<file path="src/rtl/gcd_controller_if.sv">
// Control bundle between the GCD sequencer, its host and the subtract/compare datapath.
// master = host plus datapath side, slave = gcd_controller.
interface gcd_controller_if;
   logic start;
   logic a_gt_b;
   logic a_eq_b;
   logic a_lt_b;
   logic a_sel;
   logic b_sel;
   logic a_ld;
   logic b_ld;
   logic output_en;
   logic busy;
   logic done;
   logic err;

   modport master (
      output start, a_gt_b, a_eq_b, a_lt_b,
      input  a_sel, b_sel, a_ld, b_ld, output_en, busy, done, err
   );

   modport slave (
      input  start, a_gt_b, a_eq_b, a_lt_b,
      output a_sel, b_sel, a_ld, b_ld, output_en, busy, done, err
   );
endinterface

</file>
<file path="src/rtl/gcd_controller.sv">
// Sequencer for the 8-bit subtract-and-compare GCD datapath with start/busy/done handshake.
// Define GCD_WATCHDOG_EN to add the iteration watchdog (iter_cnt, trips at MAX_ITER).
module gcd_controller #(
   parameter int CNT_W    = 8,
   parameter int MAX_ITER = 255
) (
   input logic             clk,
   input logic             rst,
   gcd_controller_if.slave bus
);

   // state | meaning
   // IDLE  | waiting for start; only err may be high
   // LOAD  | A/B registers load the operands
   // CMP   | evaluate datapath flags, pick next step
   // SUB_A | A <= A - B
   // SUB_B | B <= B - A
   // OUT   | out register loads A
   // DONE  | done pulse, result valid
   // FAIL  | done pulse with err, out register untouched
   typedef enum logic [2:0] {
      IDLE, LOAD, CMP, SUB_A, SUB_B, OUT, DONE, FAIL
   } state_t;

   state_t state;
   logic   a_sel_q, b_sel_q, a_ld_q, b_ld_q, output_en_q, busy_q, done_q, err_q;
   logic   wd_trip;

   if (MAX_ITER < 1 || MAX_ITER >= (2 ** CNT_W)) begin : g_bad_param
      $error("gcd_controller: MAX_ITER must lie in 1 .. 2**CNT_W-1");
   end

`ifdef GCD_WATCHDOG_EN
   localparam logic [CNT_W-1:0] ITER_LIMIT = CNT_W'(MAX_ITER);
   logic [CNT_W-1:0] iter_cnt;

   assign wd_trip = (iter_cnt == ITER_LIMIT);

   // saturates at the limit; the CMP check then diverts to FAIL
   always_ff @(posedge clk) begin
      if (rst) begin
         iter_cnt <= '0;
      end else if (state == IDLE && bus.start) begin
         iter_cnt <= '0;
      end else if ((state == SUB_A || state == SUB_B) && !wd_trip) begin
         iter_cnt <= iter_cnt + CNT_W'(1);
      end
   end
`else
   assign wd_trip = 1'b0;
`endif

   // outputs are registered against the state being entered, so they track state exactly
   always_ff @(posedge clk) begin
      if (rst) begin
         state       <= IDLE;
         a_sel_q     <= 1'b0;
         b_sel_q     <= 1'b0;
         a_ld_q      <= 1'b0;
         b_ld_q      <= 1'b0;
         output_en_q <= 1'b0;
         busy_q      <= 1'b0;
         done_q      <= 1'b0;
         err_q       <= 1'b0;
      end else begin
         a_sel_q     <= 1'b0;
         b_sel_q     <= 1'b0;
         a_ld_q      <= 1'b0;
         b_ld_q      <= 1'b0;
         output_en_q <= 1'b0;
         done_q      <= 1'b0;
         busy_q      <= 1'b1;
         case (state)
            IDLE: begin
               if (bus.start) begin
                  state   <= LOAD;
                  a_sel_q <= 1'b1;
                  b_sel_q <= 1'b1;
                  a_ld_q  <= 1'b1;
                  b_ld_q  <= 1'b1;
                  err_q   <= 1'b0;
               end else begin
                  busy_q  <= 1'b0;
               end
            end
            LOAD: state <= CMP;
            CMP: begin
               if (bus.a_eq_b) begin
                  state       <= OUT;
                  output_en_q <= 1'b1;
               end else if (wd_trip) begin
                  state  <= FAIL;
                  done_q <= 1'b1;
                  err_q  <= 1'b1;
               end else if (bus.a_gt_b) begin
                  state  <= SUB_A;
                  a_ld_q <= 1'b1;
               end else if (bus.a_lt_b) begin
                  state  <= SUB_B;
                  b_ld_q <= 1'b1;
               end else begin
                  state  <= FAIL;
                  done_q <= 1'b1;
                  err_q  <= 1'b1;
               end
            end
            SUB_A, SUB_B: state <= CMP;
            OUT: begin
               state  <= DONE;
               done_q <= 1'b1;
            end
            DONE, FAIL: begin
               state  <= IDLE;
               busy_q <= 1'b0;
            end
            default: begin
               state  <= IDLE;
               busy_q <= 1'b0;
            end
         endcase
      end
   end

   assign bus.a_sel     = a_sel_q;
   assign bus.b_sel     = b_sel_q;
   assign bus.a_ld      = a_ld_q;
   assign bus.b_ld      = b_ld_q;
   assign bus.output_en = output_en_q;
   assign bus.busy      = busy_q;
   assign bus.done      = done_q;
   assign bus.err       = err_q;

endmodule

</file>
<file path="src/flat_wrapper.sv">
// flat-port wrapper written by rule: the top's interface ports become plain ports
module gcd_controller_flat 
#(
   parameter int CNT_W    = 8,
   parameter int MAX_ITER = 255
)
  (clk, rst, bus_start, bus_a_gt_b, bus_a_eq_b, bus_a_lt_b, bus_a_sel, bus_b_sel, bus_a_ld, bus_b_ld, bus_output_en, bus_busy, bus_done, bus_err);
  gcd_controller_if bus_i ();
  input logic clk;
  input logic rst;
  input wire logic [$bits(bus_i.start)-1:0] bus_start;
  input wire logic [$bits(bus_i.a_gt_b)-1:0] bus_a_gt_b;
  input wire logic [$bits(bus_i.a_eq_b)-1:0] bus_a_eq_b;
  input wire logic [$bits(bus_i.a_lt_b)-1:0] bus_a_lt_b;
  output wire logic [$bits(bus_i.a_sel)-1:0] bus_a_sel;
  output wire logic [$bits(bus_i.b_sel)-1:0] bus_b_sel;
  output wire logic [$bits(bus_i.a_ld)-1:0] bus_a_ld;
  output wire logic [$bits(bus_i.b_ld)-1:0] bus_b_ld;
  output wire logic [$bits(bus_i.output_en)-1:0] bus_output_en;
  output wire logic [$bits(bus_i.busy)-1:0] bus_busy;
  output wire logic [$bits(bus_i.done)-1:0] bus_done;
  output wire logic [$bits(bus_i.err)-1:0] bus_err;
  assign bus_i.start = bus_start;
  assign bus_i.a_gt_b = bus_a_gt_b;
  assign bus_i.a_eq_b = bus_a_eq_b;
  assign bus_i.a_lt_b = bus_a_lt_b;
  assign bus_a_sel = bus_i.a_sel;
  assign bus_b_sel = bus_i.b_sel;
  assign bus_a_ld = bus_i.a_ld;
  assign bus_b_ld = bus_i.b_ld;
  assign bus_output_en = bus_i.output_en;
  assign bus_busy = bus_i.busy;
  assign bus_done = bus_i.done;
  assign bus_err = bus_i.err;
  gcd_controller #(.CNT_W(CNT_W), .MAX_ITER(MAX_ITER)) u_core (.clk(clk), .rst(rst), .bus(bus_i));
endmodule
</file>
<file path="config.mk">
export PLATFORM = ihp-sg13g2
export DESIGN_NAME = gcd_controller_flat
export DESIGN_NICKNAME = d
export VERILOG_FILES = /design/src/rtl/gcd_controller_if.sv /design/src/rtl/gcd_controller.sv /design/src/flat_wrapper.sv
export SDC_FILE = /design/constraint.sdc
export NUM_CORES = 1
export LEC_CHECK = 0
export ABC_AREA = 1
export BUFFER_PORTS_ARGS = -buffer_cell sg13g2_buf_4
export CAP_MARGIN = 15
export CORE_AREA = 22 22 85 88
export DETAILED_ROUTE_END_ITERATION = 8
export DIE_AREA = 0 0 107 110
export PLACE_DENSITY_LB_ADDON = 0.15
export SYNTH_ARGS = -nofsm -noshare
export SYNTH_HDL_FRONTEND = slang
export SYNTH_SLANG_ARGS = --single-unit
</file>
<file path="constraint.sdc">
create_clock -name clk -period 1 [get_ports clk]
set_input_delay 0.1 -clock clk [delete_from_list [all_inputs] [get_ports clk]]
set_output_delay 0.1 -clock clk [all_outputs]
set_load 0.01 [all_outputs]
</file>
==> flow_summary.html, run 1 <==
<table>
<tr><th>Metric</th><th>Value</th></tr>
<tr><th colspan="2">Status</th></tr>
<tr><td>Run status</td><td>finished clean</td></tr>
<tr><th colspan="2">GRT</th></tr>
<tr><td>Grt ovf</td><td>0</td></tr>
<tr><td>Global routing usage summed across all routing layers</td><td>1.94%</td></tr>
<tr><td>Initial antenna violation count</td><td>0</td></tr>
<tr><td>Pin count of the biggest net entering global routing</td><td>8</td></tr>
<tr><td>Wire length of the first global-routing pass</td><td>2.29 mm</td></tr>
<tr><td>Vias in the first global route</td><td>354</td></tr>
<tr><th colspan="2">Yosys</th></tr>
<tr><td>Primary flip-flop cell chosen by synthesis mapping</td><td>sg13g2_dfrbpq_1</td></tr>
<tr><td>Synth area leaders</td><td>sg13g2_dfrbpq_1 60%, sg13g2_nand2_1 7.1%, sg13g2_nor2_1 5.3%</td></tr>
<tr><td>Area of the mapped netlist</td><td>818 sq um</td></tr>
<tr><td>Synth Area per Inst</td><td>16.7 sq um</td></tr>
<tr><td>Syn. warnings</td><td>1</td></tr>
<tr><td>Area share of the leading cell type in the synthesized netlist</td><td>59.9%</td></tr>
<tr><td>Cell type contributing the most total cell area after synthesis</td><td>sg13g2_dfrbpq_1</td></tr>
<tr><td>Unique cell type count in the Yosys netlist</td><td>15</td></tr>
<tr><td>Seq/Total Area, Yosys</td><td>59.9%</td></tr>
<tr><td>Number of synthesized register bits</td><td>10</td></tr>
<tr><td>Most frequent cells after synthesis</td><td>10 x sg13g2_dfrbpq_1, 8 x sg13g2_nand2_1, 6 x sg13g2_nor2_1, 4 x sg13g2_a21oi_1, 4 x sg13g2_inv_1</td></tr>
<tr><td>Most repeated cell in the gate-level netlist after synthesis</td><td>sg13g2_dfrbpq_1</td></tr>
<tr><td>Gate Count Post-Synth</td><td>49</td></tr>
<tr><th colspan="2">STA</th></tr>
<tr><td>Number of max-fanout violations in the final report</td><td>0</td></tr>
<tr><td>Unrepaired setup endpoints after global routing</td><td>false</td></tr>
<tr><td>Shortest clock period the worst path allows after layout</td><td>0.845 ns</td></tr>
<tr><td>Final setup violating endpoints</td><td>0</td></tr>
<tr><td>Pin slew with the least headroom to its limit</td><td>0.209 ns</td></tr>
<tr><td>Worst-case hold slack</td><td>0.0955 ns</td></tr>
<tr><td>Max-slew violation count</td><td>0</td></tr>
<tr><td>Final worst slack</td><td>0.155 ns</td></tr>
<tr><td>Setup tns final</td><td>0 ns</td></tr>
<tr><td>Clock skew</td><td>0.00404 ns</td></tr>
<tr><td>Max Fclk</td><td>1.18 GHz</td></tr>
<tr><td>Share of the clock period used by the worst path after layout</td><td>84.5%</td></tr>
<tr><td>Endpoints failing hold</td><td>0</td></tr>
<tr><td>Slew HR</td><td>91.7%</td></tr>
<tr><th colspan="2">Finish</th></tr>
<tr><td>Number of nets in the finished design</td><td>81</td></tr>
<tr><td>Area taken by flip-flops and latches</td><td>490 sq um</td></tr>
<tr><td>Area occupied by multi-input gates</td><td>292 sq um</td></tr>
<tr><td>Number of antenna diodes</td><td>0</td></tr>
<tr><td>Area growth from synthesis to final layout</td><td>33.5%</td></tr>
<tr><td>FILL cells</td><td>296</td></tr>
<tr><td>Share of post-route cells with drive strength above 1</td><td>26.0%</td></tr>
<tr><td>Final standard cell utilization of the core</td><td>27.0%</td></tr>
<tr><th colspan="2">Clocking</th></tr>
<tr><td>Hold buffers post-CTS</td><td>0</td></tr>
<tr><td>H-tree Lvls</td><td>1</td></tr>
<tr><td># Post-CTS Setup Buffers</td><td>0</td></tr>
<tr><td>Clk pin slew, worst setup/hold paths</td><td>0.06 ns</td></tr>
<tr><td>Number of buffers inserted during clock tree synthesis</td><td>3</td></tr>
<tr><td>CTS sink count</td><td>10</td></tr>
<tr><td>Maximum clock path buffer count</td><td>2</td></tr>
<tr><td>Clock latency at the later pin of the worst-skew pair</td><td>0.16 ns</td></tr>
<tr><td>CTS tree</td><td>done</td></tr>
<tr><td>Root buffer cell</td><td>sg13g2_buf_2</td></tr>
<tr><td>Post-cts sizing count</td><td>0</td></tr>
<tr><th colspan="2">Floorplan</th></tr>
<tr><td>Initial core utilization</td><td>20.3%</td></tr>
<tr><td>Area enclosed by the die boundary</td><td>0.0118 sq mm</td></tr>
<tr><td>Chip Width</td><td>107 um</td></tr>
<tr><td>Tap cell count</td><td>0</td></tr>
<tr><td>Core outline area</td><td>0.00404 sq mm</td></tr>
<tr><td>Num ports</td><td>14</td></tr>
<tr><td>Floorplan row count</td><td>17</td></tr>
<tr><td>DIE HEIGHT</td><td>110 um</td></tr>
<tr><th colspan="2">Detailed routing</th></tr>
<tr><td>Total Metal4 wirelength after detailed routing</td><td>30 um</td></tr>
<tr><td>Routed wire per std cell</td><td>19.6 um</td></tr>
<tr><td>Metal2 wire length</td><td>832 um</td></tr>
<tr><td>Metal3 WL post-DR</td><td>568 um</td></tr>
<tr><td>Total Routed Length</td><td>1.43 mm</td></tr>
<tr><td>Number of search-and-repair iterations in the first detailed-routing pass</td><td>2</td></tr>
<tr><td>Ratio of routed vias to standard cells</td><td>4.66</td></tr>
<tr><td>Overall via count from detail_route</td><td>340</td></tr>
<tr><td>Detailed-route DRC error count</td><td>0</td></tr>
<tr><td>Initial DRC Count</td><td>38</td></tr>
<tr><td>DRT antenna net count</td><td>0</td></tr>
<tr><th colspan="2">Setup path</th></tr>
<tr><td>Worst Path Required</td><td>1.05 ns</td></tr>
<tr><td>Top fanout value on the critical path</td><td>5</td></tr>
<tr><td>Type of element launching the critical path</td><td>flop</td></tr>
<tr><td>Crit path kind</td><td>flop to flop</td></tr>
<tr><td>Arrival time at the worst endpoint</td><td>0.89 ns</td></tr>
<tr><td>Endpoint type of the worst setup path</td><td>flop</td></tr>
<tr><th colspan="2">Power</th></tr>
<tr><td>Power per cell area</td><td>761 mW/mm^2</td></tr>
<tr><td>Worst VDD drop</td><td>4.91 mV</td></tr>
<tr><td>Leak Pwr</td><td>186 nW</td></tr>
<tr><th colspan="2">Placed design</th></tr>
<tr><td>Count of port buffers added during placement</td><td>13</td></tr>
<tr><td>Total half-perimeter wirelength after legalization and detailed placement</td><td>1.21 mm</td></tr>
<tr><td>Routability-driven placement congestion ratio</td><td>0.453</td></tr>
<tr><td>DP Worst Slack</td><td>0.178 ns</td></tr>
<tr><th colspan="2">Run</th></tr>
<tr><td>Maximum capacitance violations</td><td>0</td></tr>
<tr><th colspan="2">Hold path</th></tr>
<tr><td>Classification of the worst-slack hold path</td><td>input pin to flop</td></tr>
</table>
-- layer usage --
metal / vias to the layer above / track usage [%] / share of wire, %
Metal5: - / 0 / 0
Metal4: 0 / 0 / 2.1
Metal3: 4 / 2.74 / 40
Metal2: 132 / 5.31 / 58
Metal1: 204 / - / -
-- sequential cells by signal, indices dropped and copies added (netlist names) --
signal,cells
u_core.bus.a_ld,1
u_core.bus.b_ld,1
u_core.bus.b_sel,1
u_core.bus.busy,1
u_core.bus.done,1
u_core.bus.err,1
u_core.bus.output_en,1
u_core.state,3
-- worst paths after layout --
path	startpoint	end	slack (ns)	cells after the start
setup / recovery	u_core.state[0]	u_core.state[0]	0.15	4
hold / removal	rst	u_core.bus.busy	0.1	2
setup reg to reg	u_core.state[0]	u_core.state[0]	0.15	4
hold reg to reg	u_core.bus.err	u_core.bus.err	0.32	2
-- cells in the final DEF (no fill, tap or decap) --
cell type / count
sg13g2_buf_4: 13
sg13g2_dfrbpq_1: 10
sg13g2_tiehi: 10
sg13g2_nand2_1: 8
sg13g2_nor2_1: 6
sg13g2_inv_1: 4
sg13g2_a21oi_1: 4
sg13g2_nor3_1: 3
sg13g2_buf_2: 3
sg13g2_nor2_2: 2
sg13g2_nand3_1: 2
sg13g2_o21ai_1: 2
sg13g2_nor2b_1: 2
sg13g2_and3_1: 2
sg13g2_nor3_2: 1
sg13g2_or2_1: 1
-- through the flow --
stage	instances	power [W]	area, sq um
floorplan	58	0.000649	884
global placement	70	0.000703	1070
detailed placement	70	0.000702	1070
CTS	73	0.000844	1090
global route	73	0.000869	1090
finish	73	0.000832	1090
-- area by class of cell --
cell class,instances,area share [%]
tie,10,6.64
sequential,10,44.9
clock buffer,3,2.49
timing repair buffer,13,17.3
inverter,4,1.99
multi-input combinational,33,26.7
-- where the power goes --
group	switching [W]	total (W)	internal [W]
combinational	0.0000517	0.000102	0.0000500
sequential	0.0000124	0.000589	0.000577
clock	0.0000807	0.000141	0.0000597
total	0.000145	0.000832	0.000687
-- cell families (layout without fill, tap and decap cells) --
family                 Yosys count  count (layout)  share of synthesized area [%]
buffers and inverters            5              20                           3.55
and+or+nand+nor                 27              27                           29.0
DFF                             10              10                           59.9
other                            1              10                          0.887
AOI/OAI and AO/OA                6               6                           6.65
-- worst max-delay path, stage by stage, from the launching register on --
cell and delay (ns):
sg13g2_dfrbpq_1 0.23, sg13g2_nor2_2 0.12, sg13g2_nand3_1 0.21, sg13g2_nor2_2 0.09, sg13g2_or2_1 0.09
Note: power is estimated with default switching activity, not from simulation.
==> inputs of run 2 (changes only) <==
--- a/config.mk
+++ b/config.mk
@@ -5,7 +5,7 @@
 export SDC_FILE = /design/constraint.sdc
 export NUM_CORES = 1
 export LEC_CHECK = 0
-export ABC_AREA = 1
+export ABC_AREA = 0
 export BUFFER_PORTS_ARGS = -buffer_cell sg13g2_buf_4
 export CAP_MARGIN = 15
 export CORE_AREA = 22 22 85 88
==> constraint.sdc (replaced) <==
create_clock -name clk -period 0.83 [get_ports clk]
set_input_delay 0.083 -clock clk [delete_from_list [all_inputs] [get_ports clk]]
set_output_delay 0.083 -clock clk [all_outputs]
set_load 0.01 [all_outputs]
==> run 2 against run 1 <==
  * Worst hold slack got worse by 0.034 ns
  * Critical path type unchanged
  * Utilization decreased by 1.3 points
  * Combinational power decreased by 16%
  * Largest cell class unchanged
  * Critical path depth decreased by 1
==> flow_summary.html, run 2 <==
<table>
<tr><th>Metric</th><th>Value</th></tr>
<tr><th colspan="2">Yosys</th></tr>
<tr><td>Primary flip-flop cell chosen by synthesis mapping</td><td>sg13g2_dfrbpq_1</td></tr>
<tr><td>Area of the mapped netlist</td><td>766 sq um (-6.4%)</td></tr>
<tr><td>Unique cell type count in the Yosys netlist</td><td>16 (+1)</td></tr>
<tr><td>Syn. warnings</td><td>1 (unchanged)</td></tr>
<tr><td>Area share of the leading cell type in the synthesized netlist</td><td>64.0% (+4.1 points)</td></tr>
<tr><td>Gate Count Post-Synth</td><td>40 (-18%)</td></tr>
<tr><td>Synth area leaders</td><td>sg13g2_dfrbpq_1 64%, sg13g2_a21oi_1 7.1%, sg13g2_nand2b_1 5.9%</td></tr>
<tr><td>Number of synthesized register bits</td><td>10 (unchanged)</td></tr>
<tr><td>Most repeated cell in the gate-level netlist after synthesis</td><td>sg13g2_dfrbpq_1</td></tr>
<tr><td>Synth Area per Inst</td><td>19.1 sq um (+15%)</td></tr>
<tr><td>Cell type contributing the most total cell area after synthesis</td><td>sg13g2_dfrbpq_1</td></tr>
<tr><td>Seq/Total Area, Yosys</td><td>64.0% (+4.1 points)</td></tr>
<tr><td>Most frequent cells after synthesis</td><td>10 x sg13g2_dfrbpq_1, 6 x sg13g2_a21oi_1, 5 x sg13g2_nand2b_1, 3 x sg13g2_nor2_1</td></tr>
<tr><th colspan="2">STA</th></tr>
<tr><td>Max-slew violation count</td><td>0 (unchanged)</td></tr>
<tr><td>Share of the clock period used by the worst path after layout</td><td>91.6% (+7.1 points)</td></tr>
<tr><td>Endpoints failing hold</td><td>0 (unchanged)</td></tr>
<tr><td>Slew HR</td><td>94.6% (+2.9 points)</td></tr>
<tr><td>Number of max-fanout violations in the final report</td><td>0 (unchanged)</td></tr>
<tr><td>Setup tns final</td><td>0 ns (unchanged)</td></tr>
<tr><td>Pin slew with the least headroom to its limit</td><td>0.135 ns (-0.0737 ns)</td></tr>
<tr><td>Shortest clock period the worst path allows after layout</td><td>0.761 ns (-0.0845 ns)</td></tr>
<tr><td>Final setup violating endpoints</td><td>0 (unchanged)</td></tr>
<tr><td>Unrepaired setup endpoints after global routing</td><td>false</td></tr>
<tr><td>Clock skew</td><td>0.00111 ns (-0.00293 ns)</td></tr>
<tr><td>Max Fclk</td><td>1.31 GHz (+11%)</td></tr>
<tr><td>Worst-case hold slack</td><td>0.0611 ns (-0.0344 ns)</td></tr>
<tr><th colspan="2">Floorplan</th></tr>
<tr><td>DIE HEIGHT</td><td>110 um (unchanged)</td></tr>
<tr><td>Floorplan row count</td><td>17 (unchanged)</td></tr>
<tr><td>Tap cell count</td><td>0 (unchanged)</td></tr>
<tr><td>Chip Width</td><td>107 um (unchanged)</td></tr>
<tr><td>Num ports</td><td>14 (unchanged)</td></tr>
<tr><td>Area enclosed by the die boundary</td><td>0.0118 sq mm (unchanged)</td></tr>
<tr><td>Core outline area</td><td>0.00404 sq mm (unchanged)</td></tr>
<tr><td>Initial core utilization</td><td>18.9% (-1.3 points)</td></tr>
<tr><th colspan="2">Finish</th></tr>
<tr><td>FILL cells</td><td>283 (-4.4%)</td></tr>
<tr><td>Reg with most FFs</td><td>u_core.state</td></tr>
<tr><td>Area occupied by multi-input gates</td><td>261 sq um (-11%)</td></tr>
<tr><td>Area taken by flip-flops and latches</td><td>490 sq um (unchanged)</td></tr>
<tr><td>Post-route cell area</td><td>0.00104 sq mm (-4.8%)</td></tr>
<tr><td>Number of antenna diodes</td><td>0 (unchanged)</td></tr>
<tr><td>Area growth from synthesis to final layout</td><td>35.8%</td></tr>
<tr><td>Share of post-route cells with drive strength above 1</td><td>29.7% (+3.7 points)</td></tr>
<tr><td>Max reg flops</td><td>3 (unchanged)</td></tr>
<tr><td>Leading cell type in the layout, fill and taps excluded</td><td>sg13g2_buf_4</td></tr>
<tr><td>Highest-count cells in the layout ignoring fill and taps</td><td>13 x sg13g2_buf_4, 10 x sg13g2_dfrbpq_1, 10 x sg13g2_tiehi, 6 x sg13g2_a21oi_1, 5 x sg13g2_nand2b_1</td></tr>
<tr><td>Number of nets in the finished design</td><td>72 (-11%)</td></tr>
<tr><th colspan="2">Clocking</th></tr>
<tr><td>Clock latency at the later pin of the worst-skew pair</td><td>0.16 ns (about the same)</td></tr>
<tr><td># Post-CTS Setup Buffers</td><td>0 (unchanged)</td></tr>
<tr><td>Post-cts sizing count</td><td>0 (unchanged)</td></tr>
<tr><td>H-tree Lvls</td><td>1 (unchanged)</td></tr>
<tr><td>Maximum clock path buffer count</td><td>2 (unchanged)</td></tr>
<tr><td>Number of buffers inserted during clock tree synthesis</td><td>3 (unchanged)</td></tr>
<tr><td>Root buffer cell</td><td>sg13g2_buf_2</td></tr>
<tr><td>CTS tree</td><td>done</td></tr>
<tr><td>CTS sink count</td><td>10 (unchanged)</td></tr>
<tr><td>Hold buffers post-CTS</td><td>0 (unchanged)</td></tr>
<tr><td>Clk pin slew, worst setup/hold paths</td><td>0.05 ns (about the same)</td></tr>
<tr><th colspan="2">Detailed routing</th></tr>
<tr><td>Routed wire per std cell</td><td>20.7 um (+5.8%)</td></tr>
<tr><td>Detailed-route DRC error count</td><td>0 (unchanged)</td></tr>
<tr><td>Number of search-and-repair iterations in the first detailed-routing pass</td><td>2 (unchanged)</td></tr>
<tr><td>DRT antenna net count</td><td>0 (unchanged)</td></tr>
<tr><td>Initial DRC Count</td><td>6 (-84%)</td></tr>
<tr><td>Total Routed Length</td><td>1.33 mm (-7.3%)</td></tr>
<tr><td>Ratio of routed vias to standard cells</td><td>4.94 (+6.0%)</td></tr>
<tr><td>Overall via count from detail_route</td><td>316 (-7.1%)</td></tr>
<tr><th colspan="2">Setup path</th></tr>
<tr><td>Cells along the critical path</td><td>nor2b_2 &gt; nand3_1 &gt; a21oi_1</td></tr>
<tr><td>Arrival time at the worst endpoint</td><td>0.80 ns (-0.09 ns)</td></tr>
<tr><td>Top fanout value on the critical path</td><td>7 (+2)</td></tr>
<tr><td>Largest stage delay on the critical path</td><td>0.25 ns (+0.02 ns)</td></tr>
<tr><td>Type of element launching the critical path</td><td>flop</td></tr>
<tr><td>Worst Path Required</td><td>0.87 ns (-0.18 ns)</td></tr>
<tr><td>CP max stage cell</td><td>sg13g2_dfrbpq_1</td></tr>
<tr><td>Crit path kind</td><td>flop to flop</td></tr>
<tr><td>Endpoint type of the worst setup path</td><td>flop</td></tr>
<tr><th colspan="2">Power</th></tr>
<tr><td>Total power</td><td>0.000936 W (+13%)</td></tr>
<tr><td>Worst VDD drop</td><td>2.79 mV (-43%)</td></tr>
<tr><td>Leak Pwr</td><td>192 nW (+2.9%)</td></tr>
<tr><td>Power per cell area</td><td>900 mW/mm^2 (+18%)</td></tr>
<tr><th colspan="2">Placed design</th></tr>
<tr><td>Area of placed instances</td><td>0.00101 sq mm (-4.9%)</td></tr>
<tr><td>Total half-perimeter wirelength after legalization and detailed placement</td><td>1.13 mm (-6.0%)</td></tr>
<tr><td>Routability-driven placement congestion ratio</td><td>0.464 (+2.3%)</td></tr>
<tr><td>Count of port buffers added during placement</td><td>13 (unchanged)</td></tr>
<tr><th colspan="2">GRT</th></tr>
<tr><td>Initial antenna violation count</td><td>0 (unchanged)</td></tr>
<tr><td>Global routing usage summed across all routing layers</td><td>1.88% (-0.063 points)</td></tr>
<tr><td>Vias in the first global route</td><td>370 (+4.5%)</td></tr>
<tr><td>Grt ovf</td><td>0 (unchanged)</td></tr>
<tr><td>Wire length of the first global-routing pass</td><td>2.22 mm (-3.1%)</td></tr>
<tr><td>Pin count of the biggest net entering global routing</td><td>8 (unchanged)</td></tr>
<tr><th colspan="2">Run</th></tr>
<tr><td>Maximum capacitance violations</td><td>0 (unchanged)</td></tr>
<tr><th colspan="2">Status</th></tr>
<tr><td>Run status</td><td>finished clean</td></tr>
<tr><th colspan="2">Hold path</th></tr>
<tr><td>Classification of the worst-slack hold path</td><td>input pin to flop</td></tr>
</table>
-- run 2: cell count changes after synthesis, sizes merged --
cell / delta
a21oi: +2
a221oi: +1
and3: -2
inv: -4
nand2: -6
nand2b: +5
nand3b: +1
nor2: -3
nor2b: +1
nor3: -3
o21ai: -1
-- run 2: cell type report --
cell class                      instances  share of cell area (%)
Sequential cell                        10                    47.1
Clock buffer                            3                    2.62
Multi-Input combinational cell         28                    25.1
Tie cell                               10                    6.98
Timing Repair Buffer                   13                    18.2
-- run 2: per-layer routing --
layer / part of all wire (%) / wire length (um) / track usage [%]
Metal4: 0.30 / 4 / 0
Metal3: 51 / 678 / 3.15
Metal2: 48 / 643 / 4.49
Metal5: 0 / 0 / 0
-- run 2: through the flow --
step           setup WS [ns]  cells  util (%)
3_3_place_gp          0.0892     61      25.1
2_1_floorplan          0.155     49         -
4_1_cts               0.0663     64      25.7
5_1_grt             0.000424     64      25.7
3_5_place_dp          0.0840     61      25.1
6_report              0.0694     64      25.7
-- run 2: path summary, 6_finish.rpt --
| path | start | end | slack (ns) | cells past startpoint |
|---|---|---|---|---|
| setup / recovery | u_core.state[1] | u_core.bus.done | 0.07 | 3 |
| hold reg to reg | u_core.bus.err | u_core.bus.err | 0.32 | 2 |
| hold / removal | rst | u_core.bus.done | 0.06 | 2 |
| setup reg to reg | u_core.state[1] | u_core.bus.done | 0.07 | 3 |
-- run 2: power by group --
| part | internal (W) | total [W] | switching [W] |
|---|---|---|---|
| clock | 0.0000718 | 0.000165 | 0.0000930 |
| sequential | 0.000676 | 0.000685 | 0.00000893 |
| combinational | 0.0000470 | 0.0000853 | 0.0000382 |
| total | 0.000795 | 0.000936 | 0.000140 |
-- run 2: logic make-up (layout without fill, tap and decap cells) --
family | Yosys count | after routing | synth area share (%)
AND/OR/NAND/NOR | 20 | 20 | 23.9
flip-flops | 10 | 10 | 64.0
AO/OA/AOI/OAI | 8 | 8 | 10.2
other | 1 | 10 | 0.948
buffers and inverters | 1 | 16 | 0.948
-- run 2: worst max-delay path, delay by kind of cell (launching register included) --
kind,cells,cell delay (ns)
AND/OR/NAND/NOR,2,0.30
AO/OA/AOI/OAI,1,0.09
flip-flops,1,0.25
